--- src/rtl/game_pkg.sv ---
// Shared types and defaults for the Game_State / match controller pair.
package game_pkg;

  typedef enum logic [1:0] {IDLE, INIT, PLAY, OVER} match_state_t;
  typedef enum logic [1:0] {RES_NONE, RES_WIN, RES_LOSE, RES_TIE} match_result_t;

  localparam int DEFAULT_WIN_ROUNDS = 15;

  function automatic match_result_t result_of(input logic win_hit, input logic lose_hit);
    if (win_hit && lose_hit) return RES_TIE;
    if (win_hit)             return RES_WIN;
    if (lose_hit)            return RES_LOSE;
    return RES_NONE;
  endfunction

endpackage

--- src/rtl/game_round_counter.sv ---
// Saturating round counter; reached_o flags that this cycle's update lands on WIN_ROUNDS.
// Latency: count registered, reached_o combinational from clr/inc. No backpressure.
module game_round_counter
  import game_pkg::*;
#(
  parameter int WIN_ROUNDS = DEFAULT_WIN_ROUNDS,
  parameter int CNT_W      = $clog2(WIN_ROUNDS + 1)
) (
  input  logic             clk,
  input  logic             rst_n,
  input  logic             clr_i,
  input  logic             inc_i,
  output logic [CNT_W-1:0] cnt_o,
  output logic             reached_o
);

  localparam logic [CNT_W-1:0] MAX_CNT = CNT_W'(WIN_ROUNDS);

  logic [CNT_W-1:0] cnt_d, cnt_q;

  always_comb begin
    cnt_d = cnt_q;
    if (clr_i) begin
      cnt_d = '0;
    end else if (inc_i && (cnt_q != MAX_CNT)) begin
      cnt_d = cnt_q + CNT_W'(1);
    end
  end

  always_ff @(posedge clk or negedge rst_n) begin
    if (!rst_n) begin
      cnt_q <= '0;
    end else begin
      cnt_q <= cnt_d;
    end
  end

  assign cnt_o     = cnt_q;
  assign reached_o = (cnt_d == MAX_CNT);

endmodule

--- src/rtl/game_match_controller.sv ---
// Match scorekeeper beside Game_State: counts rounds, detects match end, issues the init/load request.
// Latency: all outputs registered, one cycle after the causing input. No backpressure; abort wins everything.
module game_match_controller
  import game_pkg::*;
#(
  parameter int  WIN_ROUNDS = DEFAULT_WIN_ROUNDS,
  parameter int  VALUE_W    = 4,
  localparam int CNT_W      = $clog2(WIN_ROUNDS + 1)
) (
  input  logic               clk,
  input  logic               rst_n,
  input  logic               start_i,
  input  logic [VALUE_W-1:0] seed_i,
  input  logic               abort_i,
  input  logic               winner_i,
  input  logic               loser_i,
  input  logic               ack_i,
  output logic               init_o,
  output logic [VALUE_W-1:0] init_value_o,
  output logic [CNT_W-1:0]   win_cnt_o,
  output logic [CNT_W-1:0]   lose_cnt_o,
  output logic               match_over_o,
  output logic [1:0]         result_o,
  output logic               busy_o
);

  match_state_t       state_d, state_q;
  match_result_t      result_d, result_q;
  logic [VALUE_W-1:0] init_value_d, init_value_q;
  logic               init_d, init_q;
  logic               over_d, over_q;
  logic               busy_d, busy_q;

  logic cnt_clr, win_inc, lose_inc;
  logic win_hit, lose_hit;

  // Counters clear on the start edge so the INIT cycle already shows a zero score.
  assign cnt_clr  = abort_i || (state_q == INIT) || ((state_q == IDLE) && start_i);
  assign win_inc  = (state_q == PLAY) && winner_i;
  assign lose_inc = (state_q == PLAY) && loser_i;

  game_round_counter #(
    .WIN_ROUNDS (WIN_ROUNDS),
    .CNT_W      (CNT_W)
  ) u_win_cnt (
    .clk       (clk),
    .rst_n     (rst_n),
    .clr_i     (cnt_clr),
    .inc_i     (win_inc),
    .cnt_o     (win_cnt_o),
    .reached_o (win_hit)
  );

  game_round_counter #(
    .WIN_ROUNDS (WIN_ROUNDS),
    .CNT_W      (CNT_W)
  ) u_lose_cnt (
    .clk       (clk),
    .rst_n     (rst_n),
    .clr_i     (cnt_clr),
    .inc_i     (lose_inc),
    .cnt_o     (lose_cnt_o),
    .reached_o (lose_hit)
  );

  always_comb begin
    state_d      = state_q;
    init_value_d = init_value_q;
    result_d     = result_q;

    unique case (state_q)
      IDLE: begin
        if (start_i) begin
          state_d      = INIT;
          init_value_d = seed_i;
        end
      end
      INIT: state_d = PLAY;
      PLAY: begin
        if (win_hit || lose_hit) begin
          state_d  = OVER;
          result_d = result_of(win_hit, lose_hit);
        end
      end
      OVER: begin
        if (ack_i) state_d = IDLE;
      end
      default: state_d = IDLE;
    endcase

    // Abort undoes a same-cycle seed capture as well as the state move.
    if (abort_i) begin
      state_d      = IDLE;
      init_value_d = init_value_q;
    end

    if (state_d != OVER) result_d = RES_NONE;

    init_d = (state_d == INIT);
    busy_d = (state_d == INIT) || (state_d == PLAY);
    over_d = (state_d == OVER);
  end

  always_ff @(posedge clk or negedge rst_n) begin
    if (!rst_n) begin
      state_q      <= IDLE;
      result_q     <= RES_NONE;
      init_value_q <= '0;
      init_q       <= 1'b0;
      over_q       <= 1'b0;
      busy_q       <= 1'b0;
    end else begin
      state_q      <= state_d;
      result_q     <= result_d;
      init_value_q <= init_value_d;
      init_q       <= init_d;
      over_q       <= over_d;
      busy_q       <= busy_d;
    end
  end

  assign init_o       = init_q;
  assign init_value_o = init_value_q;
  assign match_over_o = over_q;
  assign result_o     = result_q;
  assign busy_o       = busy_q;

endmodule

--- config.mk ---
export PLATFORM = ihp-sg13g2
export DESIGN_NAME = game_match_controller
export DESIGN_NICKNAME = d
export VERILOG_FILES = /design/src/rtl/game_pkg.sv /design/src/rtl/game_round_counter.sv /design/src/rtl/game_match_controller.sv
export SDC_FILE = /design/constraint.sdc
export NUM_CORES = 1
export LEC_CHECK = 0
export ABC_AREA = 1
export BUFFER_PORTS_ARGS = -buffer_cell sg13g2_buf_2
export CORE_AREA = 18 18 81 84
export CTS_CLUSTER_SIZE = 4
export DETAILED_ROUTE_END_ITERATION = 12
export DIE_AREA = 0 0 99 102
export GPL_ROUTABILITY_DRIVEN = 0
export PLACE_DENSITY = 0.68
export SLEW_MARGIN = 20
export SYNTH_ARGS = -nofsm -noshare
export SYNTH_HDL_FRONTEND = slang
export SYNTH_SLANG_ARGS = --single-unit
--- constraint.sdc ---
create_clock -name clk -period 1.2 [get_ports clk]
set_input_delay 0.06 -clock clk [delete_from_list [all_inputs] [get_ports clk]]
set_output_delay 0.06 -clock clk [all_outputs]
set_load 0.05 [all_outputs]
After elaboration in Yosys (flattened, before gate mapping)

Cells that the tools add are included.

Register bits: 19
Bits of input ports: 11
Output and inout port bits: 17
Logic and storage cells: 67

Add/sub/neg operators: 2
Eq/ne operators: 11
Mux-type cells: 30
Bitwise gates (word level): 1
Reductions and logical operators: 15

Operators with widths:

| kind                | count |
|---|---|
| $mux 2              | 13 |
| $mux 4              | 4 |
| $mux 1              | 12 |
| $add 4x1->4 const B | 2 |
| $eq 2x2->1 const B  | 4 |
| $eq 4x4->1 const B  | 2 |
| $ne 4x4->1 const B  | 2 |
| $pmux 2 s4          | 1 |
| $logic_and 1x1->1   | 6 |
| $eq 2x1->1 const B  | 2 |
| $logic_or 1x1->1    | 4 |
| $reduce_bool 2->1   | 2 |
| $reduce_and 3->1    | 1 |
| $logic_not 2->1     | 1 |
| $ne 2x2->1 const B  | 1 |
| $reduce_and 2->1    | 1 |
| $not 1->1           | 1 |

Longest topological paths before layout

Gate-level depths: netlist of run 1.

Depth in word-level cells: 23
Depth in mapped cells: 12
Mapped depth without buffers: 12

By module

Synthesis of run 1 repeated with hierarchy kept, for this count alone.

Cells, all modules: 105
Area total of the unflattened synthesis: 1,656.5 um2

Modules (own cells, without submodules):

| module                | times used | cells each | area each (um2) | sequential area each (um2) |
|---|---|---|---|---|
| game_match_controller | 1          | 53         | 905.4           | 538.9 |
| game_round_counter    | 2          | 26         | 375.6           | 196.0 |

Worst setup path before layout of run 1

OpenSTA, ideal clock, no wires.

Kind: register -> register
From: reg u_win_cnt.cnt_q[1] (netlist: u_win_cnt.cnt_o[1])
To: reg result_q[0] (netlist: result_o[0])
Library setup time: 0.120 ns
Arrival time: 1.000 ns
Required time: 1.080 ns
Slack: 0.079 ns
Stages on the path, launching flop included: 11
Path buffers: 0
Period minus slack after synthesis: 1.121 ns
Cell sequence: dfrbpq_1 nand3_1 nor2b_1 nor2_2 nor2_2 nand2_1 nor2_2 nor2_2 nand2_2 nand2_2 nor2b_2

Cells in the longest elaborated chain, start to end: 14
Elaborated cells between the ends (all ways): 30
Those cells by class: add/sub (1); eq/ne (3); mux (20); reduce/logical (6)

Ends and longest elaborated chain:

| what                   | RTL line                     | RTL |
|---|---|---|
| start, declared        | game_round_counter.sv:19     | `logic [CNT_W-1:0] cnt_d, cnt_q;` |
| start signal, assigned | game_round_counter.sv:34     | `cnt_q <= cnt_d;` |
| $ne 4x4->1 (*)         | game_round_counter.sv:25     | `end else if (inc_i && (cnt_q != MAX_CNT)) begin` |
| $logic_and 1x1->1 (*)  | game_round_counter.sv:25     |  |
| $mux 4 (*)             | game_round_counter.sv:25     |  |
| $mux 4 (*)             | game_round_counter.sv:23     | `if (clr_i) begin` |
| via u_win_cnt.cnt_d[0] | game_round_counter.sv:19     |  |
| $eq 4x4->1 (*)         | game_round_counter.sv:39     | `assign reached_o = (cnt_d == MAX_CNT);` |
| $mux 1 (2 in series)   | game_pkg.sv:11               | `if (win_hit) return RES_WIN;` |
| $mux 1                 | game_match_controller.sv:80  | `if (win_hit \|\| lose_hit) begin` |
| $mux 1                 | game_match_controller.sv:71  | `unique case (state_q)` |
| $mux 2                 | game_pkg.sv:12               | `if (lose_hit) return RES_LOSE;` |
| $mux 2                 | game_pkg.sv:11               |  |
| $mux 2                 | game_match_controller.sv:80  |  |
| $mux 2                 | game_match_controller.sv:71  |  |
| $mux 2                 | game_match_controller.sv:97  | `if (state_d != OVER) result_d = RES_NONE;` |
| end signal, assigned   | game_match_controller.sv:114 | `result_q <= result_d;` |
| end, declared          | game_match_controller.sv:28  | `match_result_t result_d, result_q;` |

Mark *: on every way through the listed nets, which the timed path passes. The rest lies on a longest branch. The select of a mux whose other input is x is not followed.
A chain may end at the register's enable or synchronous reset.

Worst setup path in the final report of run 1

From: reg state_q[1]
To: reg result_q[0] (netlist: result_o[0])

Cells in the longest elaborated chain, start to end: 17
Elaborated cells between the ends (all ways): 48
Those cells by class: eq/ne (6); mux (29); reduce/logical (13)

Ends and longest elaborated chain:

| what                   | RTL line                                                                              | RTL |
|---|---|---|
| start, declared        | game_match_controller.sv:27                                                           | `match_state_t state_d, state_q;` |
| start signal, assigned | game_match_controller.sv:113                                                          | `state_q <= state_d;` |
| $eq 2x2->1             | game_match_controller.sv:39, game_match_controller.sv:40, game_match_controller.sv:71 |  |
| $logic_and 1x1->1      | game_match_controller.sv:40                                                           | `assign lose_inc = (state_q == PLAY) && loser_i;` |
| $logic_and 1x1->1      | game_round_counter.sv:25                                                              |  |
| $mux 4                 | game_round_counter.sv:25                                                              |  |
| $mux 4                 | game_round_counter.sv:23                                                              |  |
| $eq 4x4->1             | game_round_counter.sv:39                                                              |  |
| $mux 1 (2 in series)   | game_pkg.sv:12                                                                        |  |
| $mux 1                 | game_pkg.sv:11                                                                        |  |
| $mux 1                 | game_match_controller.sv:80                                                           |  |
| $mux 1                 | game_match_controller.sv:71                                                           |  |
| $mux 2                 | game_pkg.sv:13                                                                        | `return RES_NONE;` |
| $mux 2                 | game_pkg.sv:12                                                                        |  |
| $mux 2                 | game_pkg.sv:11                                                                        |  |
| $mux 2                 | game_match_controller.sv:80                                                           |  |
| $mux 2                 | game_match_controller.sv:71                                                           |  |
| $mux 2                 | game_match_controller.sv:97                                                           |  |

Several ways; a longest one is shown, not always the timed one. The select of a mux whose other input is x is not followed.

==> results.json, run 1 <==
{
  "viasPerCell": 5.20,
  "totalPowerFinal_uw": 1410,
  "fin_skew_ns": 0.0132,
  "post_dp_cell_area_mm2": 0.00196,
  "clock_latency_ns": 0.20,
  "r2r_start": "state_q[1]",
  "crit_family": "simple AND/OR/NAND/NOR gates",
  "antenna_found_initial": 0,
  "grt_pass1_vias": 805,
  "drv_slew": 0,
  "critPathKind": "reg -> reg",
  "drtIter0Drc": 44,
  "hold_viol_final": 0,
  "maxCapViolCount": 0,
  "drt_first_pass_iters": 4,
  "synth-compound-area-share": 0.0571,
  "worst_hold_path_type": "in -> reg",
  "cp_cell_sequence": "inv_4 > nor2_2 > nand3_1 > nor2_2 > nand2_2 > nand2_2 > nor2_2 > nor2_2 > nand2_2 > nand2_2 > nor2b_2",
  "powerDensity_mw_per_mm2": 663,
  "arrival_ns": 1.25,
  "final_antenna_net_count": 0,
  "cts_tree": "built",
  "setup_viol": 0,
  "fmax_ghz": 0.855,
  "yosysSeqAreaShare": 0.553,
  "grt_overflow": 0,
  "seqCellArea_um2": 934,
  "synth-seq-cells": 19,
  "cpPeakStageDelay_ns": 0.23,
  "die_area_mm2": 0.0101,
  "clock_path_buffers": 2,
  "synthSimpleGateAreaFrac": 0.301,
  "endpoint_kind": "register",
  "coreArea_mm2": 0.00401,
  "routed_wl_mm": 3.25,
  "grt_usage": 0.0456,
  "cp_num_cells": 11,
  "synthCells": 98,
  "drc": 0,
  "tns_ns": 0,
  "worstPathMaxFanout": 5,
  "postLayoutCellArea_mm2": 0.00213,
  "p_leak_uw": 0.125,
  "reg2regPathDepth": 11,
  "wire_per_inst_um": 21.8,
  "rsz0062_at_grt": "yes",
  "rows": 17,
  "crit_path_top_delay_cell": "dfrbpq_2",
  "start_kind": "register",
  "synth_area_mm2": 0.00168,
  "worstMarginPinSlew_ns": 0.232,
  "numCtsBuffers": 5,
  "die_y_um": 102,
  "grt_pass1_wl_mm": 4.89,
  "hp-start": "abort_i",
  "clk_pin_slew_ns": 0.07,
  "avgSynthCellArea_um2": 17.2,
  "cp_data_required_time_ns": 1.28,
  "area_growth_pct": 26.3,
  "timing.final.crit_period_ns": 1.17,
  "rrSetupSlack_ns": 0.03,
  "startpoint": "state_q[1]",
  "cts_max_level": 2,
  "regToRegEndpoint": "result_o[0]",
  "synthMuxAreaShare": 0.0431,
  "slew_headroom": 0.907,
  "crit_path_end": "result_o[0]",
  "synth-xor-area-share": 0,
  "multi_input_area_um2": 679,
  "dp_hpwl_mm": 2.38,
  "fillers": 241,
  "cts.sinks": 19,
  "drv_fanout": 0,
  "clock-root-buffer": "buf_2",
  "ir_drop_mv": 5.31,
  "ys.warnings.count": 1,
  "syn_nets": 109,
  "synth_comb_area_leader": "simple AND/OR/NAND/NOR gates",
  "fin_crit_sh": 0.975,
  "path_buf_inv": 1,
  "drive_above_1_share": 0.403,
  "antenna_cells": 0,
  "die_w_um": 99,
  "yosysUniqueCellTypes": 19,
  "port_buffers": 27,
  "nets": 161,
  "io_pins": 28,
  "initial_core_util": 0.420,
  "tap-cell-count": 0,
  "grt_max_degree": 9,
  "status": "finished clean",
  "dr_total_vias": 775
}
stage by stage:
| step | hold WS [ns] | cells | worst slack, ns | utilization |
|---|---|---|---|---|
| 2_1_floorplan | 0.113 | 98 | 0.0795 | - |
| 3_3_place_gp | 0.216 | 129 | 0.0569 | 0.488 |
| 3_5_place_dp | 0.218 | 129 | 0.0466 | 0.488 |
| 4_1_cts | 0.00468 | 135 | 0.0235 | 0.501 |
| 5_1_grt | 0.00430 | 149 | -0.0510 | 0.530 |
| 6_report | 0.0133 | 149 | 0.0300 | 0.530 |
cells in the final DEF, fill, tap and decap left out, drive strengths merged:
cell,n
a21oi,7
buf,49
dfrbpq,19
dlygate4sd3,1
inv,13
mux2,4
nand2,19
nand2b,3
nand3,7
nand4,1
nor2,15
nor2b,6
nor3,2
o21ai,3
how the worst min path moves through the flow:
stage	slack, ns	end	depth (start not counted)
final	0.01	state_q[1]	2
after global placement	0.22	state_q[0]	2
after detailed placement	0.22	state_q[0]	2
after floorplan	0.11	state_q[0]	1
after CTS	0.005	state_q[0]	2
after global routing	0.004	state_q[1]	2
routing by layer:
layer / wire length, µm / track usage / vias to the layer above
Metal3: 1240 / 0.0691 / 2
Metal2: 2010 / 0.118 / 343
Metal1: - / - / 430
Metal4: 2 / 0 / 0
Metal5: 0 / 0 / -
sequential cells by signal (all words and copies together), names as in the netlist:
| signal | flops |
|---|---|
| init_value_o | 4 |
| u_lose_cnt.cnt_o | 4 |
| u_win_cnt.cnt_o | 4 |
| result_o | 2 |
| state_q | 2 |
| busy_o | 1 |
| init_o | 1 |
| match_over_o | 1 |
final cells by class:
class                           count  area share
Sequential cell                    19       0.439
Multi-Input combinational cell     67       0.319
Timing Repair Buffer               45       0.181
Inverter                           12      0.0367
Clock buffer                        5      0.0213
Clock inverter                      1     0.00256
report_power, final:
| part | switching [µW] | internal (µW) | total, µW |
|---|---|---|---|
| combinational | 156 | 86.8 | 243 |
| sequential | 20.4 | 921 | 942 |
| clock | 139 | 85.4 | 225 |
logic make-up after synthesis:
| logic type | Yosys count |
|---|---|
| AND/OR/NAND/NOR | 53 |
| flip-flops | 19 |
| buffers and inverters | 12 |
| AO/OA/AOI/OAI | 10 |
| multiplexers | 4 |
synthesized netlist by cell type:
| master | number | area [µm²] |
|---|---|---|
| nand2b_1 | 2 | 18.1 |
| o21ai_1 | 3 | 27.2 |
| inv_1 | 9 | 49.0 |
| a21oi_1 | 6 | 54.4 |
| nand4_1 | 1 | 10.9 |
| nor2_1 | 8 | 58.1 |
| nand2b_2 | 1 | 14.5 |
| a21oi_2 | 1 | 14.5 |
| inv_4 | 2 | 21.8 |
| nand2_1 | 12 | 87.1 |
| inv_2 | 1 | 7.26 |
| nand2_2 | 7 | 76.2 |
| nor3_2 | 2 | 32.7 |
| dfrbpq_1 | 19 | 931 |
| nor2_2 | 7 | 76.2 |
| mux2_1 | 4 | 72.6 |
| nor2b_2 | 4 | 50.8 |
| nand3_1 | 7 | 63.5 |
| nor2b_1 | 2 | 18.1 |
repair_timing:
action,CTS,global route
endpoints found under the setup margin,0,5
gates resized for setup,0,3
hold endpoints to repair,0,1
hold buffers,0,1
setup buffers,0,13
worst register-to-register path, stage by stage (launching register included):
cell,delay [ns]
dfrbpq_2,0.23
inv_4,0.04
nor2_2,0.10
nand3_1,0.15
nor2_2,0.11
nand2_2,0.08
nand2_2,0.06
nor2_2,0.04
nor2_2,0.09
nand2_2,0.07
nand2_2,0.05
nor2b_2,0.03
Power figures use the tool's default switching activity.
==> inputs of run 2 (changes only) <==
--- a/config.mk
+++ b/config.mk
@@ -16,4 +16,5 @@
 export SLEW_MARGIN = 20
 export SYNTH_ARGS = -nofsm -noshare
 export SYNTH_HDL_FRONTEND = slang
+export SYNTH_HIERARCHICAL = 1
 export SYNTH_SLANG_ARGS = --single-unit
==> run 2 against run 1 <==
Against the previous run: the run now ends with negative setup slack unresolved; clock-buffer cell count stayed put; combinational power is 8.2% lower; global-route usage is 0.29 points higher; die area stayed put; non-clock buffer count is 14 higher; clock skew is 0.0065 ns lower; sequential power hardly changed; via count is 10% higher; cell count is 13% higher.
==> results.json, run 2 <==
{
  "synth-seq-cells": 19,
  "final_antenna_net_count": 0,
  "clk_pin_slew_ns": 0.06,
  "worst_hold_path_type": "in -> reg",
  "fin_skew_ns": 0.00668,
  "dpl.cell_count": 144,
  "ys.warnings.count": 5,
  "drt_first_pass_iters": 4,
  "p_leak_uw": 0.118,
  "arrival_ns": 1.33,
  "nets": 181,
  "clock_path_buffers": 2,
  "wl_metal3_mm": 1.39,
  "dp_hpwl_mm": 2.52,
  "rsz0062_at_grt": "yes",
  "die_w_um": 99,
  "critPathKind": "reg -> reg",
  "grt_pass1_wl_mm": 5.41,
  "cts_tree": "built",
  "viasPerCell": 5.07,
  "timing.final.crit_period_ns": 1.26,
  "fin_crit_sh": 1.05,
  "clock_latency_ns": 0.18,
  "powerDensity_mw_per_mm2": 613,
  "drtIter0Drc": 42,
  "tns_ns": -0.211,
  "slew_headroom": 0.905,
  "grt_max_degree": 9,
  "synth_area_mm2": 0.00166,
  "layout_commonest_cell": "buf_2",
  "endpoint_kind": "register",
  "worstMarginPinSlew_ns": 0.237,
  "cts_max_level": 2,
  "layout_common_cells": "34 x buf_2, 30 x buf_1, 17 x dfrbpq_1, 16 x inv_1, 12 x nor2_2",
  "start_kind": "register",
  "rows": 17,
  "drv_slew": 0,
  "dr_total_vias": 856,
  "die_area_mm2": 0.0101,
  "totalPowerFinal_uw": 1370,
  "routed_wl_mm": 3.41,
  "highest_layer": "Metal4",
  "wl_metal2_mm": 1.96,
  "whs_ns": 0.0351,
  "fmax_ghz": 0.793,
  "grt_pass1_vias": 879,
  "coreArea_mm2": 0.00401,
  "die_y_um": 102,
  "initial_core_util": 0.413,
  "fin_cells": 169,
  "violations": "negative setup slack",
  "drc": 0,
  "antenna_found_initial": 0,
  "synthTopCellsByCount": "19 x dfrbpq_1, 15 x inv_1, 14 x nand2_1, 9 x nor2_2, 9 x o21ai_1",
  "io_pins": 28,
  "synth.top_cell.area_share": 0.562,
  "dr_wl_metal4_um": 60,
  "avgSynthCellArea_um2": 15.8,
  "status": "finished with violations",
  "maxCapViolCount": 0,
  "drive_above_1_share": 0.420,
  "cts.sinks": 19,
  "area_growth_pct": 35.4,
  "clock-root-buffer": "buf_2",
  "cp_data_required_time_ns": 1.27,
  "synthMostInstantiatedCell": "dfrbpq_1",
  "yosysSeqAreaShare": 0.562,
  "port_buffers": 27,
  "synthCells": 105,
  "numCtsBuffers": 5,
  "yosys_most_used_dff": "dfrbpq_1",
  "setup_viol": 4,
  "worstPathMaxFanout": 3,
  "tap-cell-count": 0,
  "hold_viol_final": 0,
  "fin_ws_ns": -0.0612,
  "wire_per_inst_um": 20.2,
  "yosysUniqueCellTypes": 15,
  "antenna_cells": 0,
  "synthTopCellsByArea": "dfrbpq_1 56%, nand2_1 6.1%, nor2_2 5.9%",
  "grt_usage": 0.0485,
  "synth_top_area_cell": "dfrbpq_1",
  "syn_nets": 116,
  "ir_drop_mv": 11.1,
  "grt_overflow": 0,
  "drv_fanout": 0
}
run 2: what timing repair did:
action / CTS / global route
setup buffers: 13 / 6
gates resized for setup: 5 / 12
setup endpoints to repair: 5 / 6
pin swaps: 13 / 10
hold buffers: 0 / 0
run 2: cells by family (layout without fill, tap and decap cells):
logic type | Yosys count | after routing | share of synthesized area
xor+xnor | 1 | 1 | 0.00876
simple gates | 49 | 49 | 0.264
flops | 19 | 19 | 0.562
compound gates | 16 | 16 | 0.0876
buf+inv | 20 | 84 | 0.0778
run 2: worst paths after layout:
check                                start         endpoint  slack [ns]  cells after the start
setup / recovery                state_q[0]      result_o[1]       -0.06                     13
hold / removal                     abort_i     match_over_o        0.04                      2
setup reg to reg                state_q[0]      result_o[1]       -0.06                     13
hold reg to reg            init_value_o[2]  init_value_o[2]        0.30                      2
max in group asynchronous            rst_n      result_o[1]        0.80                      2
min in group asynchronous            rst_n  init_value_o[0]        0.09                      1
run 2: per-layer routing:
| layer | up-vias | GRT usage |
|---|---|---|
| Metal1 | 462 | - |
| Metal2 | 371 | 0.122 |
| Metal3 | 23 | 0.0762 |
| Metal4 | 0 | 0 |
| Metal5 | - | 0 |
run 2: cell type report:
| type | instances | area, µm² |
|---|---|---|
| fill | 242 | 1770 |
| sequential | 19 | 934 |
| multi-input combinational | 66 | 662 |
| timing repair buffer | 59 | 481 |
| inverter | 19 | 114 |
| clock buffer | 5 | 45.4 |
| clock inverter | 1 | 5.44 |
run 2: report_power, final:
group,internal [µW],switching (µW)
combinational,73.7,149
clock,85.2,127
sequential,920,19.0
total,1080,295
run 2: critical path, cell delays in order, from the launching register on:
cell	delay, ns
dfrbpq_2	0.21
inv_4	0.03
nand2_2	0.08
nor2b_2	0.08
nand2_2	0.08
nor2_2	0.09
nor2_1	0.06
nor2b_1	0.08
nand2_2	0.06
nor2_2	0.08
buf_1	0.08
nor2b_1	0.11
a21oi_2	0.05
nor2_2	0.06
run 2: metrics by stage:
stage | setup slack, ns | utilization | cell area (µm²)
after detailed placement | -0.0811 | 0.496 | 1990
after CTS | -0.0349 | 0.536 | 2150
after global routing | -0.178 | 0.559 | 2240
after floorplan | 0.00486 | - | 1660
after global placement | -0.0524 | 0.496 | 1990
final | -0.0612 | 0.559 | 2240
==> inputs of run 3 (changes only) <==
--- a/config.mk
+++ b/config.mk
@@ -12,7 +12,7 @@
 export DETAILED_ROUTE_END_ITERATION = 12
 export DIE_AREA = 0 0 99 102
 export GPL_ROUTABILITY_DRIVEN = 0
-export PLACE_DENSITY = 0.68
+export PLACE_DENSITY = 0.78
 export SLEW_MARGIN = 20
 export SYNTH_ARGS = -nofsm -noshare
 export SYNTH_HDL_FRONTEND = slang
==> run 3 against run 2 <==
Against the previous run: the flow still finishes with violations (negative setup slack); cell count rose by 6.5%; critical endpoint unchanged; critical path depth rose by 2; clock-buffer cell count did not move; critical path type unchanged.
==> results.json, run 3 (synthesis gave the netlist of run 2 again) <==
{
  "antenna_cells": 0,
  "clock-root-buffer": "buf_2",
  "dp_hpwl_mm": 2.55,
  "clock_path_buffers": 2,
  "slew_headroom": 0.912,
  "rows": 17,
  "port_buffers": 27,
  "maxCapViolCount": 0,
  "post_dp_cell_area_mm2": 0.00203,
  "reg2regPathDepth": 15,
  "rsz0062_at_grt": "yes",
  "final_antenna_net_count": 0,
  "cp_data_required_time_ns": 1.28,
  "coreArea_mm2": 0.00401,
  "clk_pin_slew_ns": 0.06,
  "whs_ns": 0.0284,
  "critPathKind": "reg -> reg",
  "crit_top_cell": "nor2_2",
  "clock_latency_ns": 0.19,
  "p_leak_uw": 0.117,
  "timing.final.crit_period_ns": 1.20,
  "dr_total_vias": 893,
  "grt_usage": 0.0523,
  "routed_wl_mm": 3.50,
  "drive_above_1_share": 0.372,
  "cpPeakStageDelay_ns": 0.21,
  "fin_skew_ns": 0.00858,
  "ir_drop_mv": 6.00,
  "cp_cell_sequence": "inv_4 > nand2_2 > nor2b_2 > nand2_2 > nor2_2 > nor2_2 > nor2b_1 > nand2_2 > nor2_2 > nor2_2 > nor2_2 > nor2_2 > nor2_2 > inv_2 > nor2_2",
  "viasPerCell": 4.96,
  "drc": 0,
  "die_area_mm2": 0.0101,
  "postLayoutCellArea_mm2": 0.00230,
  "worstPathMaxFanout": 3,
  "regToRegEndpoint": "result_o[1]",
  "arrival_ns": 1.28,
  "antenna_found_initial": 0,
  "initial_core_util": 0.413,
  "hold_viol_final": 0,
  "wire_per_inst_um": 19.5,
  "status": "finished with violations",
  "path_buf_inv": 2,
  "r2r_start": "state_q[0]",
  "start_kind": "register",
  "whs_path_depth": 2,
  "die_w_um": 99,
  "grt_pass1_wl_mm": 5.66,
  "grt_max_degree": 9,
  "ctsHoldBuffers": 0,
  "io_pins": 28,
  "nets": 192,
  "grt_overflow": 0,
  "cts_tree": "built",
  "cp_num_cells": 15,
  "powerDensity_mw_per_mm2": 602,
  "fin_ws_ns": -0.00449,
  "drtIter0Drc": 60,
  "tap-cell-count": 0,
  "endpoint_kind": "register",
  "fin_crit_sh": 1.00,
  "grt_pass1_vias": 894,
  "drt_first_pass_iters": 4,
  "startpoint": "state_q[0]",
  "numCtsBuffers": 5,
  "crit_path_top_delay_cell": "dfrbpq_2",
  "totalPowerFinal_uw": 1380,
  "crit_family": "simple AND/OR/NAND/NOR gates",
  "crit_path_end": "result_o[1]",
  "drv_fanout": 0,
  "cts.sinks": 19,
  "drv_slew": 0,
  "rrSetupSlack_ns": -0.004,
  "die_y_um": 102,
  "fmax_ghz": 0.830,
  "layout_common_cells": "39 x buf_1, 36 x buf_2, 17 x dfrbpq_1, 16 x inv_1, 13 x nand2_1",
  "cts_max_level": 2,
  "violations": "negative setup slack",
  "layout_commonest_cell": "buf_1",
  "area_growth_pct": 38.8,
  "setup_viol": 1,
  "worstMarginPinSlew_ns": 0.221,
  "worst_hold_path_type": "in -> reg",
  "fillers": 233
}
==> run 3: what timing repair did <==
item                                    in CTS  in global routing
cloned                                       0                  0
gates resized for setup                      6                  7
setup buffers                               22                  4
pin swaps                                    9                  3
endpoints found under the setup margin       4                  7
==> run 3: layer usage <==
metal | up-vias | routed length (µm) | part of all wire | global-route usage
Metal2 | 381 | 1970 | 0.56 | 0.139
Metal1 | 487 | - | - | -
Metal4 | 0 | 125 | 0.036 | 0
Metal3 | 25 | 1400 | 0.40 | 0.0766
Metal5 | - | 0 | 0 | 0
==> run 3: how the worst min path moves through the flow <==
stage	from	to	slack, ns
CTS	abort_i	state_q[1]	0.02
detailed placement	abort_i	state_q[1]	0.23
global placement	abort_i	state_q[1]	0.22
global route	abort_i	match_over_o	0.007
finish	abort_i	state_q[1]	0.03
floorplan	abort_i	state_q[1]	0.12
==> run 3: area by class of cell <==
cell class                 instances  area (µm²)  area share
timing repair buffer              70         564       0.245
sequential                        19         934       0.406
clock buffer                       5        45.4      0.0197
multi-input combinational         66         635       0.276
clock inverter                     1        5.44     0.00237
inverter                          19         114      0.0497
==> run 3: through the flow <==
stage	util	TNS, ns	std cells	setup slack (ns)
6_report	0.573	-0.00449	180	-0.00449
5_1_grt	0.573	-0.571	180	-0.123
4_1_cts	0.563	-0.000945	178	-0.000945
3_5_place_dp	0.507	-0.115	150	-0.0449
3_3_place_gp	0.507	0	150	0.0175
2_1_floorplan	-	0	105	0.00486
==> run 3: where the power goes <==
group / total, µW / internal (µW) / switching, µW
sequential: 936 / 919 / 16.9
clock: 225 / 85.6 / 140
combinational: 224 / 76.4 / 148
